File: config.mk
export PLATFORM = asap7
export DESIGN_NAME = fold_group_stage
export DESIGN_NICKNAME = d
export VERILOG_FILES = /design/src/rtl/fold_pkg.sv /design/src/rtl/fold_group_match.sv /design/src/rtl/fold_group_stage.sv
export SDC_FILE = /design/constraint.sdc
export NUM_CORES = 1
export LEC_CHECK = 0
export BUFFER_PORTS_ARGS = -buffer_cell BUFx3_ASAP7_75t_R
export CAP_MARGIN = 15
export CORE_UTILIZATION = 39
export CORNER = BC
export CTS_BUF_LIST = BUFx8_ASAP7_75t_R
export CTS_CLUSTER_SIZE = 20
export DETAILED_ROUTE_END_ITERATION = 7
export PLACE_DENSITY = 0.65
export SYNTH_ARGS = -nofsm -noshare
export SYNTH_HDL_FRONTEND = slang
export SYNTH_HIERARCHICAL = 1
export SYNTH_MINIMUM_KEEP_SIZE = 0
export SYNTH_SLANG_ARGS = --single-unit
export TNS_END_PERCENT = 1
File: constraint.sdc
# times in ps, capacitances in fF
create_clock -name clk -period 710 [get_ports clk]
set_clock_uncertainty 10 [all_clocks]
set_input_delay 142 -clock clk [delete_from_list [all_inputs] [get_ports clk]]
set_output_delay 142 -clock clk [all_outputs]
set_load 2 [all_outputs]
File: src/rtl/fold_pkg.sv
// Shared definitions for the instruction-folding group detector: fold-class
// bit positions, group identifiers and the length of each fold group.
package fold_pkg;

   // Width of one per-entry fold-class field
   localparam int CLS_W = 6;

   // Fold-class bit positions inside a class field
   localparam int NF  = 0;
   localparam int LV  = 1;
   localparam int OP  = 2;
   localparam int BG2 = 3;
   localparam int BG1 = 4;
   localparam int MEM = 5;

   typedef logic [CLS_W-1:0] cls_t;

   // Single-bit masks for each class, handy for testing a class field
   localparam cls_t M_NF  = cls_t'(1) << NF;
   localparam cls_t M_LV  = cls_t'(1) << LV;
   localparam cls_t M_OP  = cls_t'(1) << OP;
   localparam cls_t M_BG2 = cls_t'(1) << BG2;
   localparam cls_t M_BG1 = cls_t'(1) << BG1;
   localparam cls_t M_MEM = cls_t'(1) << MEM;

   // Group identifiers; G_NONE means nothing was folded
   localparam int N_GRP = 9;
   localparam logic [3:0] G_NONE = 4'd0;
   localparam logic [3:0] G1     = 4'd1;
   localparam logic [3:0] G2     = 4'd2;
   localparam logic [3:0] G3     = 4'd3;
   localparam logic [3:0] G4     = 4'd4;
   localparam logic [3:0] G5     = 4'd5;
   localparam logic [3:0] G6     = 4'd6;
   localparam logic [3:0] G7     = 4'd7;
   localparam logic [3:0] G8     = 4'd8;
   localparam logic [3:0] G9     = 4'd9;

   // Bytecodes consumed by each group, indexed by group number (0 unused)
   localparam logic [2:0] GRP_LEN [N_GRP+1] =
      '{3'd0, 3'd4, 3'd3, 3'd3, 3'd3, 3'd2, 3'd2, 3'd2, 3'd2, 3'd2};

   // True when a valid entry carries the class selected by mask
   function automatic logic has_cls(input cls_t c, input logic v, input cls_t mask);
      return v & (|(c & mask));
   endfunction

endpackage

File: src/rtl/fold_group_match.sv
// Combinational fold-group matcher: picks the longest enabled group that
// starts at window entry 0, lowest group number on equal length.
module fold_group_match
   import fold_pkg::*;
#(
   parameter int         WIN      = 4,
   parameter int         MAX_FOLD = 4,
   parameter logic [8:0] GRP_EN   = 9'h1FF
) (
   input  logic [WIN*CLS_W-1:0] win_type_i,
   input  logic [WIN-1:0]       win_vld_i,
   input  logic                 foe_i,
   output logic [2:0]           len_o,
   output logic [3:0]           grp_o,
   output logic                 notvalid_o
);

   // Window padded to four entries; missing entries read as invalid
   logic [4*CLS_W-1:0] typ_pad;
   logic [3:0]         vld_pad;
   logic [3:0]         is_lv, is_op, is_bg2, is_bg1, is_mem;
   logic [9:1]         hit;
   logic [9:1]         cand;

   assign typ_pad = (4*CLS_W)'(win_type_i);
   assign vld_pad = 4'(win_vld_i);

   // Per-entry class decode, qualified by the entry valid bit
   always_comb begin
      is_lv  = '0;
      is_op  = '0;
      is_bg2 = '0;
      is_bg1 = '0;
      is_mem = '0;
      for (int i = 0; i < 4; i++) begin
         is_lv[i]  = has_cls(typ_pad[i*CLS_W +: CLS_W], vld_pad[i], M_LV);
         is_op[i]  = has_cls(typ_pad[i*CLS_W +: CLS_W], vld_pad[i], M_OP);
         is_bg2[i] = has_cls(typ_pad[i*CLS_W +: CLS_W], vld_pad[i], M_BG2);
         is_bg1[i] = has_cls(typ_pad[i*CLS_W +: CLS_W], vld_pad[i], M_BG1);
         is_mem[i] = has_cls(typ_pad[i*CLS_W +: CLS_W], vld_pad[i], M_MEM);
      end
   end

   // Raw pattern match of every group against the window
   always_comb begin
      hit[1] = is_lv[0] & is_lv[1]  & is_op[2]  & is_mem[3];
      hit[2] = is_lv[0] & is_lv[1]  & is_op[2];
      hit[3] = is_lv[0] & is_lv[1]  & is_bg2[2];
      hit[4] = is_lv[0] & is_op[1]  & is_mem[2];
      hit[5] = is_lv[0] & is_bg2[1];
      hit[6] = is_lv[0] & is_bg1[1];
      hit[7] = is_lv[0] & is_op[1];
      hit[8] = is_lv[0] & is_mem[1];
      hit[9] = is_op[0] & is_mem[1];
   end

   // Candidates: matched, enabled, and short enough for this configuration
   always_comb begin
      cand = '0;
      for (int g = 1; g <= N_GRP; g++) begin
         cand[g] = foe_i & GRP_EN[g-1] & hit[g]
                 & (int'(GRP_LEN[g]) <= MAX_FOLD)
                 & (int'(GRP_LEN[g]) <= WIN);
      end
   end

   // Longest candidate wins; scanning downward lets the lowest number win ties
   always_comb begin
      len_o      = 3'd0;
      grp_o      = G_NONE;
      notvalid_o = ~vld_pad[0];
      if (vld_pad[0]) begin
         len_o = 3'd1;
         for (int g = N_GRP; g >= 1; g--) begin
            if (cand[g] && (GRP_LEN[g] >= len_o)) begin
               len_o = GRP_LEN[g];
               grp_o = 4'(g);
            end
         end
      end
   end

endmodule

File: src/rtl/fold_group_stage.sv
// Registered fold-group stage: one-entry valid/ready output register in
// front of decode/issue, plus saturating per-length fold statistics.
module fold_group_stage
   import fold_pkg::*;
#(
   parameter int         WIN      = 4,
   parameter int         MAX_FOLD = 4,
   parameter logic [8:0] GRP_EN   = 9'h1FF,
   parameter int         CNT_W    = 16
) (
   input  logic                 clk,
   input  logic                 reset_l,
   input  logic                 foe,
   input  logic [WIN*CLS_W-1:0] win_type,
   input  logic [WIN-1:0]       win_vld,
   input  logic                 in_valid,
   output logic                 in_ready,
   output logic                 out_valid,
   input  logic                 out_ready,
   output logic [2:0]           out_len,
   output logic [3:0]           out_grp,
   output logic                 out_notvalid,
   input  logic                 cnt_clr,
   input  logic [1:0]           cnt_sel,
   output logic [CNT_W-1:0]     cnt_val
);

   logic             vld_q, vld_d;
   logic [2:0]       len_q, len_d;
   logic [3:0]       grp_q, grp_d;
   logic             nv_q, nv_d;
   logic [CNT_W-1:0] cnt_q [4];
   logic [CNT_W-1:0] cnt_d [4];

   logic [2:0]       m_len;
   logic [3:0]       m_grp;
   logic             m_nv;
   logic             cap;
   logic             fire;
   logic [1:0]       inc_idx;

   fold_group_match #(
      .WIN      (WIN),
      .MAX_FOLD (MAX_FOLD),
      .GRP_EN   (GRP_EN)
   ) u_match (
      .win_type_i (win_type),
      .win_vld_i  (win_vld),
      .foe_i      (foe),
      .len_o      (m_len),
      .grp_o      (m_grp),
      .notvalid_o (m_nv)
   );

   assign in_ready = ~vld_q | out_ready;
   assign cap      = in_valid & in_ready;
   assign fire     = vld_q & out_ready;

   // Output register next state: load on capture, drain on consume, else hold
   always_comb begin
      vld_d = vld_q;
      len_d = len_q;
      grp_d = grp_q;
      nv_d  = nv_q;
      if (cap) begin
         vld_d = 1'b1;
         len_d = m_len;
         grp_d = m_grp;
         nv_d  = m_nv;
      end else if (out_ready) begin
         vld_d = 1'b0;
      end
   end

   // Output register; reset discards any pending decision
   always_ff @(posedge clk or negedge reset_l) begin
      if (!reset_l) begin
         vld_q <= 1'b0;
         len_q <= 3'd0;
         grp_q <= G_NONE;
         nv_q  <= 1'b0;
      end else begin
         vld_q <= vld_d;
         len_q <= len_d;
         grp_q <= grp_d;
         nv_q  <= nv_d;
      end
   end

   assign out_valid    = vld_q;
   assign out_len      = len_q;
   assign out_grp      = grp_q;
   assign out_notvalid = nv_q;

   // Statistics next state: clear wins, otherwise saturating bump on consume
   always_comb begin
      inc_idx = 2'(len_q - 3'd1);
      for (int i = 0; i < 4; i++) begin
         cnt_d[i] = cnt_q[i];
      end
      if (cnt_clr) begin
         for (int i = 0; i < 4; i++) begin
            cnt_d[i] = '0;
         end
      end else if (fire && (len_q != 3'd0) && (cnt_q[inc_idx] != '1)) begin
         cnt_d[inc_idx] = cnt_q[inc_idx] + CNT_W'(1);
      end
   end

   // Statistics counter flops
   always_ff @(posedge clk or negedge reset_l) begin
      if (!reset_l) begin
         for (int i = 0; i < 4; i++) begin
            cnt_q[i] <= '0;
         end
      end else begin
         for (int i = 0; i < 4; i++) begin
            cnt_q[i] <= cnt_d[i];
         end
      end
   end

   assign cnt_val = cnt_q[cnt_sel];

endmodule

# After elaboration in Yosys (flattened, before gate mapping)
# Cells that the tools add are included.
classes:
  addsub: 2
  order_cmp: 11
  n_eq_ne: 1
  mux: 41
  n_bitwise: 37
  n_reduce_logical: 14
op_table:
  columns: ["cell", "count"]
  rows:
  - ["$mux W64", 2]
  - ["$mux W16", 5]
  - ["$bmux W16 S2", 2]
  - ["$bwmux W64", 1]
  - ["$mux W3", 17]
  - ["$mux W4", 10]
  - ["$and A1 B1 Y1", 32]
  - ["$demux W16 S2", 1]
  - ["$ge A2 B3 Y1 const A", 7]
  - ["$add A16 B1 Y16 const B", 1]
  - ["$ne A16 B16 Y1 const B", 1]
  - ["$logic_and A1 B1 Y1", 11]
  - ["$ge A3 B3 Y1 const B", 2]
  - ["$not A2 Y3", 2]
  - ["$reduce_bool A2 Y1", 2]
  - ["$ge A3 B3 Y1 const A", 1]
  - ["$lt A3 B1 Y1 const B", 1]
  - ["$reduce_bool A3 Y1", 1]
  - ["$mux W1", 2]
  - ["$mux W2", 1]
  - ["$not A1 Y1", 2]
  - ["$sub A2 B1 Y2 const B", 1]
  - ["$or A1 B1 Y1", 1]
totals:
  regBits: 73
  output_inout_bits: 26

# Longest topological paths before layout
# Gate-level depths: netlist (run 1).
logic_depth:
  ltp_word: 37
  ltp_mapped: 11

# Modules after synthesis
# The synthesis (run 1) kept the hierarchy.
modules_own_cells:
  columns: ["module", "instances", "cells_per_inst", "area_per_inst_um2", "seq_area_each_um2"]
  rows:
  - ["fold_group_stage", 1, 498, 66.835, 27.673]
  - ["fold_group_match", 1, 35, 3.455, 0.000]

# Worst setup path before layout (run 1)
# OpenSTA, ideal clock, no wires.
synth_path:
  path_kind: "input port to output port"
  startpoint: "input cnt_sel[1]"
  endpoint: "output cnt_val[13]"
  arrival_time_ps: 246.7
  path_slack_ps: 311.3
  stages: 5
  n_path_buf: 2
  path_cell_list: "BUFx2 -> BUFx2 -> NAND2x1 -> OA211x2 -> AO21x1"
synth_via:
  elab_chain_len: 4
synth_lines:
  columns: ["element", "line", "source"]
  rows:
  - ["start, declared", "fold_group_stage.sv:24", "input logic [1:0] cnt_sel,"]
  - ["$not A2 Y3 (implied by the code)", "fold_group_stage.sv:123", "assign cnt_val = cnt_q[cnt_sel];"]
  - ["$bmux W16 S2", "fold_group_stage.sv:123", null]
  - ["$mux W16 (implied by the code) (2 in series)", "fold_group_stage.sv:123", null]
  - ["end, declared", "fold_group_stage.sv:25", "output logic [CNT_W-1:0] cnt_val"]
# No other way between the ends. The select of a mux whose other input is x is not followed.

# Final worst setup path (run 1)
layout_path:
  startpoint: "register len_q[0], in the netlist out_len[0]"
  endpoint: "register cnt_q[42] (netlist name)"
layout_via:
  elab_chain_len: 9
  word_cells_on_any_way: 19
layout_lines:
  columns: ["element", "line", "source"]
  rows:
  - ["start, declared", "fold_group_stage.sv:29", "logic [2:0] len_q, len_d;"]
  - ["start signal, assigned", "fold_group_stage.sv:84", "len_q <= len_d;"]
  - ["$sub A2 B1 Y2", "fold_group_stage.sv:97", "inc_idx = 2'(len_q - 3'd1);"]
  - ["$not A2 Y3 (implied by the code)", "fold_group_stage.sv:105, fold_group_stage.sv:106", null]
  - ["$bmux W16 S2, or another cell as far along", "fold_group_stage.sv:105, fold_group_stage.sv:106", null]
  - ["$mux W16 (implied by the code) / $logic_and A1 B1 Y1 (equally long branches)", "fold_group_stage.sv:105, fold_group_stage.sv:106", null]
  - ["$mux W16 (on tied branches)", "fold_group_stage.sv:105, fold_group_stage.sv:106", null]
  - ["$add A16 B1 Y16 / $demux W16 S2 (equally long branches)", "fold_group_stage.sv:106", "cnt_d[inc_idx] = cnt_q[inc_idx] + CNT_W'(1);"]
  - ["$bwmux W64", "fold_group_stage.sv:106", null]
  - ["$mux W64", "fold_group_stage.sv:105", "end else if (fire && (len_q != 3'd0) && (cnt_q[inc_idx] != '1)) begin"]
  - ["$mux W64", "fold_group_stage.sv:101", "if (cnt_clr) begin"]
  - ["end signal, assigned by index", "fold_group_stage.sv:118", "cnt_q[i] <= cnt_d[i];"]
  - ["end, declared", "fold_group_stage.sv:32", "logic [CNT_W-1:0] cnt_q [4];"]
# Parallel ways exist; a longest one is shown, timed or not. The select of a mux whose other input is x is not followed.
# A chain may end at the register's enable or synchronous reset.

==> metrics.cfg, run 1 <==
[outcome]
outcome=complete, no violations

[timing]
worst_pin_slew_ps=235.5
max_clock_freq_mhz=2162
timing_max_transition_violations_final=0
fin_crit_sh_pct=65.15
tns_ps=0
final.min_clock_period_ps=462.6
worst_hold_margin_ps=38.90
slew-limit-headroom_pct=26.40
hold_viol_final=0
setup_repair_after_global_routing_missed_its_margin=false
setup_viol_count_final=0

[setup_path]
crit_family=compound AO/OA/AOI/OAI gates
worst_r2r_path_depth=7
critical_path_end_type=flop
timing.critical_path.from_type=flop
crit_path_cell_trace=INVx1 -> OA211x2 -> OA222x2 -> AND5x2 -> AOI21x1 -> BUFx3 -> AO32x1
path_max_fanout=59
timing.critical_path.slowest_stage_cell=DFFASRHQNx1
crit_required_ps=726
critPathBufInv=2
worstSetupPathType=reg -> reg
reg2reg_from=out_len[0]
arrival_ps=478
worst_path_largest_cell_delay_ps=100
crit_cells=7
rrSetupSlack_ps=247
rr_endpoint=cnt_q[42]
crit_path_start=out_len[0]
critPathCapture=cnt_q[42]

[cells_and_area]
final_cell_count_no_fill=729
post_route_cells_drive_above_1_share_pct=23.61
finish.instance_area_um2=79.23
antennaDiodeCount=0
register_area_um2=27.67
fillerInstances=912
layout.nets=663
area.growth.synth_to_final_pct=12.72
total_area_of_multi_input_combinational_cells_um2=35.31

[clocking]
cts.clk_slew.worst_paths_ps=11
clk_path_buf_depth=2
cts_resized=0
number_of_buffers_added_by_the_clock_tree_synthesis_step=9
cts.root.buffer_cell=BUFx8
cts.htree.levels=3
post-cts-setup-buffer-count=0
tritoncts=done
clock_latency_late_sink_ps=40
hold_buffers=0
clock-sinks=73

[synthesis]
syn-mean-instance-area_um2=0.1319
synth.yosys.warnings=33
syn_inst=533
yosys.area.top_type=DFFASRHQNx1
ys_types=36
synth.area.top_cells=DFFASRHQNx1 39%, AO32x1 9.6%, AO21x1 7.5%
yosysSeqAreaShare_pct=39.37
synth_top_area_share_pct=39.37
async_reset_ff_share_pct=100.0
synth.cells.most_frequent=83 x INVx1, 73 x DFFASRHQNx1, 60 x AO21x1
ys.flop_type=DFFASRHQNx1
most_repeated_cell_in_the_gate_level_netlist_after_synthesis=INVx1
ys_ff_latch=73
netlist_area_before_placement_um2=70.29

[routing]
m4RoutedLength_um=177
wl_um=1580
antenna_violating_nets_post_route=0
via_per_inst=7.342
dr.first_iter.drc_count=197
vias_after_detailed_routing=5352
detail_route.drc_violations=0
firstDrtPassIters=4
routed-wl-m3_um=802
wirelength_m2_um=571
routed_wire_length_per_instance_um=2.167

[place]
placed_insts=714
hpwlAfterDp_um=993.9
portBuffers=48
detailed_place.area_um2=77.19
place.gp.congestion=0.5553

[power]
leakage_power_uw=0.04087
power.total_uw=282.6
irDropWorstVdd_mv=0.9063
power_per_cell_area_nw_per_um2=3567

[floorplan]
die_width_um=15.43
initial_utilization_pct=39.67
io_pins=62
floorplan.die.height_um=15.43
core_um2=177.2
placement_rows=49
dieArea_um2=237.9

[global_routing]
grtUsageTotal_pct=8.134
grt.overflow.total=0
grt_first_pass_wirelength_um=2505
grt_max_degree=74
grt_pass1_vias=4947

[job]
max-cap-violations=0

[worst_hold_path]
class_of_the_worst_hold_path=reg -> reg

==> final cells by class <==
type | count | share of cell area, %
Clock buffer | 10 | 2.208
Clock inverter | 5 | 0.3681
Inverter | 84 | 4.656
Multi-Input combinational cell | 335 | 44.57
Sequential cell | 73 | 34.93
Tap cell | 98 | 3.607
Tie cell | 73 | 4.030
Timing Repair Buffer | 51 | 5.631
==> cell families (layout without fill, tap and decap cells) <==
kind of cell / after synthesis / after routing / share of synthesized area [%]
flip-flops: 73 / 73 / 39.37
buffers and inverters: 124 / 150 / 10.33
XOR/XNOR: 11 / 11 / 2.593
AND/OR/NAND/NOR: 136 / 136 / 18.42
other: 1 / 73 / 0.06223
AO/OA/AOI/OAI: 188 / 188 / 29.23
==> report_power, final <==
part / leakage (uW) / switching, uW / internal [uW]
clock: 0.00169 / 56.0 / 65.8
combinational: 0.0319 / 41.5 / 25.0
sequential: 0.00731 / 5.32 / 89.0
==> how the worst min path moves through the flow <==
stage / slack (ps) / to / depth (start not counted) / start
final: 39 / cnt_q[5] / 2 / cnt_q[5]
after global placement: 38 / cnt_q[7] / 2 / cnt_q[7]
after CTS: 39 / cnt_q[5] / 2 / cnt_q[5]
after global routing: 40 / cnt_q[11] / 2 / cnt_q[11]
after floorplan: 37 / cnt_q[6] / 2 / cnt_q[6]
after detailed placement: 39 / cnt_q[5] / 2 / cnt_q[5]
==> registers in the layout, summed over array words and instances, names as in the netlist <==
| signal | flops |
|---|---|
| cnt_q | 64 |
| out_grp | 4 |
| out_len | 3 |
| out_notvalid | 1 |
| out_valid | 1 |
==> per-layer routing <==
| metal | GRT usage [%] | share of wire [%] |
|---|---|---|
| M3 | 16.24 | 51 |
| M4 | 2.136 | 11 |
| M5 | 2.067 | 1.8 |
| M7 | 0 | 0 |
| M2 | 19.19 | 36 |
| M6 | 0 | 0 |
==> placed cells by master, fill, tap and decap left out, types with 11 or more instances in the layout <==
cell         instances
AND3x1              11
AO21x1              60
AO32x1              58
AOI21x1             13
BUFx3               51
DFFASRHQNx1         73
INVx1               85
NAND2x1             47
NOR2x1              40
OA211x2             44
TIEHIx1             73
==> worst min-delay path: stages (launching register included) <==
cell and delay [ps]:
DFFASRHQNx1 38, INVx1 8, AO32x1 15
==> stage by stage <==
step           setup slack [ps]  util (%)
2_1_floorplan             311.3         -
3_3_place_gp              262.0     43.56
3_5_place_dp              262.1     43.56
4_1_cts                   260.8     44.72
5_1_grt                   234.8     44.72
6_report                  247.4     44.72
Note: power is estimated with default switching activity, not from simulation.
==> run 2: changes to the inputs <==
--- a/config.mk
+++ b/config.mk
@@ -12,7 +12,7 @@
 export CTS_BUF_LIST = BUFx8_ASAP7_75t_R
 export CTS_CLUSTER_SIZE = 20
 export DETAILED_ROUTE_END_ITERATION = 7
-export PLACE_DENSITY = 0.65
+export PLACE_DENSITY = 0.67
 export SYNTH_ARGS = -nofsm -noshare
 export SYNTH_HDL_FRONTEND = slang
 export SYNTH_HIERARCHICAL = 1
==> constraint.sdc (replaced) <==
# times in ps, capacitances in fF
create_clock -name clk -period 380 [get_ports clk]
set_clock_uncertainty 10 [all_clocks]
set_input_delay 76 -clock clk [delete_from_list [all_inputs] [get_ports clk]]
set_output_delay 76 -clock clk [all_outputs]
set_load 2 [all_outputs]
==> metrics.cfg, run 2 (synthesis gave the netlist of run 1 again) <==
[outcome]
outcome=complete, no violations

[place]
hpwlAfterDp_um=1024  ; +3.0%
detailed_place.area_um2=77.83  ; +0.83%
placed_insts=720  ; +0.84%
portBuffers=48  ; unchanged
place.gp.congestion=0.5599  ; +0.83%

[global_routing]
grt_pass1_vias=5088  ; +2.9%
grt.overflow.total=0  ; unchanged
grtUsageTotal_pct=8.200  ; +0.066 points
grt_max_degree=74  ; unchanged
grt_first_pass_wirelength_um=2530  ; +1.0%

[routing]
vias_after_detailed_routing=5539  ; +3.5%
routed_wire_length_per_instance_um=2.162  ; -0.26%
wl_um=1591  ; +0.70%
antenna_violating_nets_post_route=0  ; unchanged
via_per_inst=7.526  ; +2.5%
dr.first_iter.drc_count=222  ; +13%
detail_route.drc_violations=0  ; unchanged
firstDrtPassIters=4  ; unchanged

[setup_path]
crit_required_ps=397  ; -329 ps
worstSetupPathType=reg -> reg
worst_r2r_path_depth=8  ; +1
path_max_fanout=59  ; unchanged
timing.critical_path.from_type=flop
critical_path_end_type=flop
arrival_ps=366  ; -112 ps

[timing]
setup_viol_count_final=0  ; unchanged
hold_viol_final=0  ; unchanged
worst_pin_slew_ps=177.9  ; -57.66 ps
slew-limit-headroom_pct=44.41  ; +18 points
max_clock_freq_mhz=2862  ; +32%
tns_ps=0  ; unchanged
timing_max_transition_violations_final=0  ; unchanged
fin_crit_sh_pct=91.96  ; +27 points
final.min_clock_period_ps=349.4  ; -113.1 ps
setup_repair_after_global_routing_missed_its_margin=false
worst_hold_margin_ps=35.36  ; -3.534 ps

[clocking]
cts.htree.levels=3  ; unchanged
cts_resized=0  ; unchanged
clk_path_buf_depth=2  ; unchanged
cts.clk_slew.worst_paths_ps=13  ; +2 ps
clock-sinks=73  ; unchanged
clock_latency_late_sink_ps=41  ; about the same
tritoncts=done
post-cts-setup-buffer-count=0  ; unchanged
cts.root.buffer_cell=BUFx8
number_of_buffers_added_by_the_clock_tree_synthesis_step=9  ; unchanged
hold_buffers=0  ; unchanged

[cells_and_area]
antennaDiodeCount=0  ; unchanged
fillerInstances=933  ; +2.3%
post_route_cells_drive_above_1_share_pct=24.45  ; +0.84 points
layout.core_utilization_pct=45.16  ; +0.44 points
area.growth.synth_to_final_pct=13.84
top_register=cnt_q
final_cell_count_no_fill=736  ; +0.96%
mostFrequentLayoutCell=INVx1
largest_register_ffs=64  ; unchanged
finish.instance_area_um2=80.02  ; +0.99%
layout.nets=669  ; +0.90%
layout_common_cells=85 x INVx1, 73 x DFFASRHQNx1, 73 x TIEHIx1

[power]
irDropWorstVdd_mv=1.730  ; +91%
leakage_power_uw=0.04171  ; +2.0%
power_per_cell_area_nw_per_um2=6771  ; +90%

[floorplan]
die_width_um=15.43  ; unchanged
initial_utilization_pct=39.67  ; unchanged
floorplan.die.height_um=15.43  ; unchanged
placement_rows=49  ; unchanged
core_um2=177.2  ; unchanged
dieArea_um2=237.9  ; unchanged
io_pins=62  ; unchanged

[job]
max-cap-violations=0  ; unchanged

[worst_hold_path]
worst_hold_path.num_cells=2  ; unchanged
class_of_the_worst_hold_path=in -> reg

## run 2: cell types whose count changed in the layout (fill, tap and decap cells not counted), sizes merged
cell	before	now
BUF	61	68
## run 2: critical path: stages (launching register included)
cell and delay, ps:
DFFASRHQNx1 43, INVx1 34, BUFx3 30, OA211x2 28, AO21x1 24, AND5x2 44, AOI21x1 18, BUFx3 50
AO32x2 36
## run 2: metal layers
metal | up-vias | routed length [um] | global-route usage [%]
M1 | 2011 | - | -
M2 | 3108 | 567 | 18.86
M3 | 381 | 805 | 16.69
M4 | 39 | 183 | 2.103
M5 | 0 | 35 | 2.237
M6 | 0 | 0 | 0
M7 | - | 0 | 0
## run 2: worst paths after layout
path	start	endpoint	slack, ps
setup / recovery	out_len[0]	cnt_q[15]	31
hold / removal	in_valid	out_valid	35
setup reg to reg	out_len[0]	cnt_q[15]	31
hold reg to reg	cnt_q[11]	cnt_q[11]	39
max in group asynchronous	reset_l	cnt_q[18]	268
min in group asynchronous	reset_l	cnt_q[12]	55
## run 2: metrics by stage
step	worst slack (ps)	power [uW]
floorplan	100.2	275.1
detailed placement	38.63	304.7
global route	19.97	559.8
finish	30.56	541.8
CTS	36.04	543.2
global placement	42.35	303.8
## run 2: final cells by class
type                    instances  area, um2  area share (%)
tie cells                      73      3.193           3.991
inverters                      84      3.689           4.610
clock inverters                 5     0.2624          0.3280
multi-input cells             335      35.31           44.13
repair buffers                 57      5.103           6.378
clock buffers                  11      1.925           2.405
well taps                      98      2.858           3.571
flip-flops and latches         73      27.67           34.58
## run 2: where the power goes
group / switching, uW / internal, uW
registers: 2.90 / 166
clock network: 106 / 134
logic: 85.5 / 46.9
==> run 3: changes to the inputs <==
--- a/config.mk
+++ b/config.mk
@@ -7,15 +7,16 @@
 export LEC_CHECK = 0
 export BUFFER_PORTS_ARGS = -buffer_cell BUFx3_ASAP7_75t_R
 export CAP_MARGIN = 15
-export CORE_UTILIZATION = 39
+export CORE_UTILIZATION = 32
 export CORNER = BC
 export CTS_BUF_LIST = BUFx8_ASAP7_75t_R
 export CTS_CLUSTER_SIZE = 20
 export DETAILED_ROUTE_END_ITERATION = 7
-export PLACE_DENSITY = 0.67
+export PLACE_DENSITY = 0.59
+export SKIP_LAST_GASP = 1
 export SYNTH_ARGS = -nofsm -noshare
 export SYNTH_HDL_FRONTEND = slang
 export SYNTH_HIERARCHICAL = 1
 export SYNTH_MINIMUM_KEEP_SIZE = 0
 export SYNTH_SLANG_ARGS = --single-unit
-export TNS_END_PERCENT = 1
+export TNS_END_PERCENT = 10
==> metrics.cfg, run 3 (synthesis gave the netlist of run 1 again) <==
[floorplan]
dieArea_um2=282.9  ; +19%
core_um2=214.9  ; +21%
die_width_um=16.82  ; +9.0%
io_pins=62  ; unchanged
initial_utilization_pct=32.70  ; -7.0 points
floorplan.die.height_um=16.82  ; +9.0%
placement_rows=54  ; +10%

[place]
detailed_place.area_um2=78.18  ; +0.45%
hpwlAfterDp_um=1072  ; +4.6%
post-place-ws_ps=35.67  ; -2.955 ps
place.gp.congestion=0.5736  ; +2.4%
placed_insts=730  ; +1.4%
portBuffers=48  ; unchanged

[global_routing]
grt_first_pass_wirelength_um=2574  ; +1.7%
grt.overflow.total=0  ; unchanged
grtUsageTotal_pct=7.180  ; -1.0 points
grt_pass1_vias=5026  ; -1.2%
grt_max_degree=74  ; unchanged

[power]
leakage_power_uw=0.04182  ; +0.28%
combPwrFrac_pct=24.8  ; +0.3 points
power_per_cell_area_nw_per_um2=6711  ; -0.89%
irDropWorstVdd_mv=1.858  ; +7.4%
power.share.clock_pct=43.8  ; -0.5 points
swShare_pct=37.17  ; +1.2 points
intPower_uw=338.6  ; -2.5%
power.net_switching_uw=200.3  ; +2.9%
seqPwrFrac_pct=31.4  ; +0.2 points

[setup_path]
critical_path_end_type=flop
crit_path_start=out_len[1]
critPathCapture=cnt_q[40]
crit_required_ps=397  ; about the same
path_max_fanout=59  ; unchanged
timing.critical_path.from_type=flop
worst_r2r_path_depth=10  ; +2
rr_endpoint=cnt_q[40]
worstSetupPathType=reg -> reg
rrSetupSlack_ps=13  ; -17 ps
reg2reg_from=out_len[1]
arrival_ps=384  ; +18 ps

[timing]
setup_repair_after_global_routing_missed_its_margin=false
finalWorstSetupSlack_ps=13.20  ; -17.36 ps
hold_viol_final=0  ; unchanged
final.min_clock_period_ps=366.8  ; +17.36 ps
timing_max_transition_violations_final=0  ; unchanged
slew-limit-headroom_pct=43.13  ; -1.3 points
fin_crit_sh_pct=96.53  ; +4.6 points
setup_viol_count_final=0  ; unchanged
worst_pin_slew_ps=182.0  ; +4.099 ps
max_clock_freq_mhz=2726  ; -4.7%
tns_ps=0  ; unchanged

[clocking]
cts.root.buffer_cell=BUFx8
cts.clk_slew.worst_paths_ps=13  ; about the same
clock_latency_late_sink_ps=42  ; about the same
number_of_buffers_added_by_the_clock_tree_synthesis_step=9  ; unchanged
clock-sinks=73  ; unchanged
post-cts-setup-buffer-count=0  ; unchanged
hold_buffers=0  ; unchanged
tritoncts=done
clk_path_buf_depth=2  ; unchanged
cts.htree.levels=3  ; unchanged
cts_resized=0  ; unchanged

[cells_and_area]
area.growth.synth_to_final_pct=14.25
layout.nets=669  ; unchanged
finish.instance_area_um2=80.31  ; +0.36%
layout_common_cells=83 x INVx1, 73 x DFFASRHQNx1, 73 x TIEHIx1
largest_register_ffs=64  ; unchanged
antennaDiodeCount=0  ; unchanged
post_route_cells_drive_above_1_share_pct=24.65  ; +0.20 points
final_cell_count_no_fill=745  ; +1.2%
mostFrequentLayoutCell=INVx1
top_register=cnt_q

[routing]
via_per_inst=7.333  ; -2.6%
detail_route.drc_violations=0  ; unchanged
wirelength_m2_um=599  ; +5.6%
wl_um=1660  ; +4.3%
m4RoutedLength_um=173  ; -5.5%
firstDrtPassIters=4  ; unchanged
top_signal_layer_used=M5
dr.first_iter.drc_count=107  ; -52%
vias_after_detailed_routing=5463  ; -1.4%
routed-wl-m3_um=856  ; +6.3%
antenna_violating_nets_post_route=0  ; unchanged
routed_wire_length_per_instance_um=2.228  ; +3.1%

[outcome]
outcome=complete, no violations

[worst_hold_path]
class_of_the_worst_hold_path=in -> reg

[job]
max-cap-violations=0  ; unchanged

run 3: cell count changes in the layout (fill, tap and decap cells not counted), sizes merged:
cell  before  now
BUF       68   67
run 3: how the worst min path moves through the flow:
stage,start,endpoint,slack (ps),depth (start not counted)
2_1_floorplan,cnt_q[6],cnt_q[6],37,2
3_3_place_gp,cnt_q[4],cnt_q[4],38,2
3_5_place_dp,cnt_q[4],cnt_q[4],39,2
4_1_cts,in_valid,out_valid,34,2
5_1_grt,in_valid,out_valid,34,2
6_report,in_valid,out_valid,35,2
run 3: per-stage QoR:
step           power (uW)  hold slack [ps]  utilization, %
2_1_floorplan       275.1            37.09               -
3_3_place_gp        304.9            38.31           36.37
3_5_place_dp        306.0            39.19           36.37
4_1_cts             542.5            34.49           37.36
5_1_grt             559.4            34.07           37.36
6_report            538.9            34.95           37.36
run 3: metal layers:
layer	vias up	global-route usage, %
M7	-	0
M6	0	0
M5	0	1.455
M4	39	2.364
M3	319	15.25
M2	3094	15.69
M1	2011	-
run 3: cell type report:
type / count / area [um2]
fill: 1055 / 134.6
clock buffer: 10 / 1.750
clock inverter: 5 / 0.3791
timing repair buffer: 57 / 5.161
multi-input combinational: 335 / 35.31
tap: 108 / 3.149
sequential: 73 / 27.67
inverter: 84 / 3.689
tie: 73 / 3.193
run 3: worst max-delay path, cell delays in order (launching register included):
cell         delay (ps)
DFFASRHQNx1          42
BUFx6f               25
BUFx6f               31
NAND2x1              12
OA211x2              20
AO21x1               17
AND5x2               53
AOI21x1              19
BUFx3                45
AOI211x1             19
AO31x2               21
run 3: power by group through the flow:
stage / logic [uW] / clock network (uW) / registers [uW]
after detailed placement: 133 / 0 / 173
after global routing: 140 / 250 / 169
final: 134 / 236 / 169
after CTS: 133 / 240 / 169
after global placement: 132 / 0 / 173
after floorplan: 102 / 0 / 173
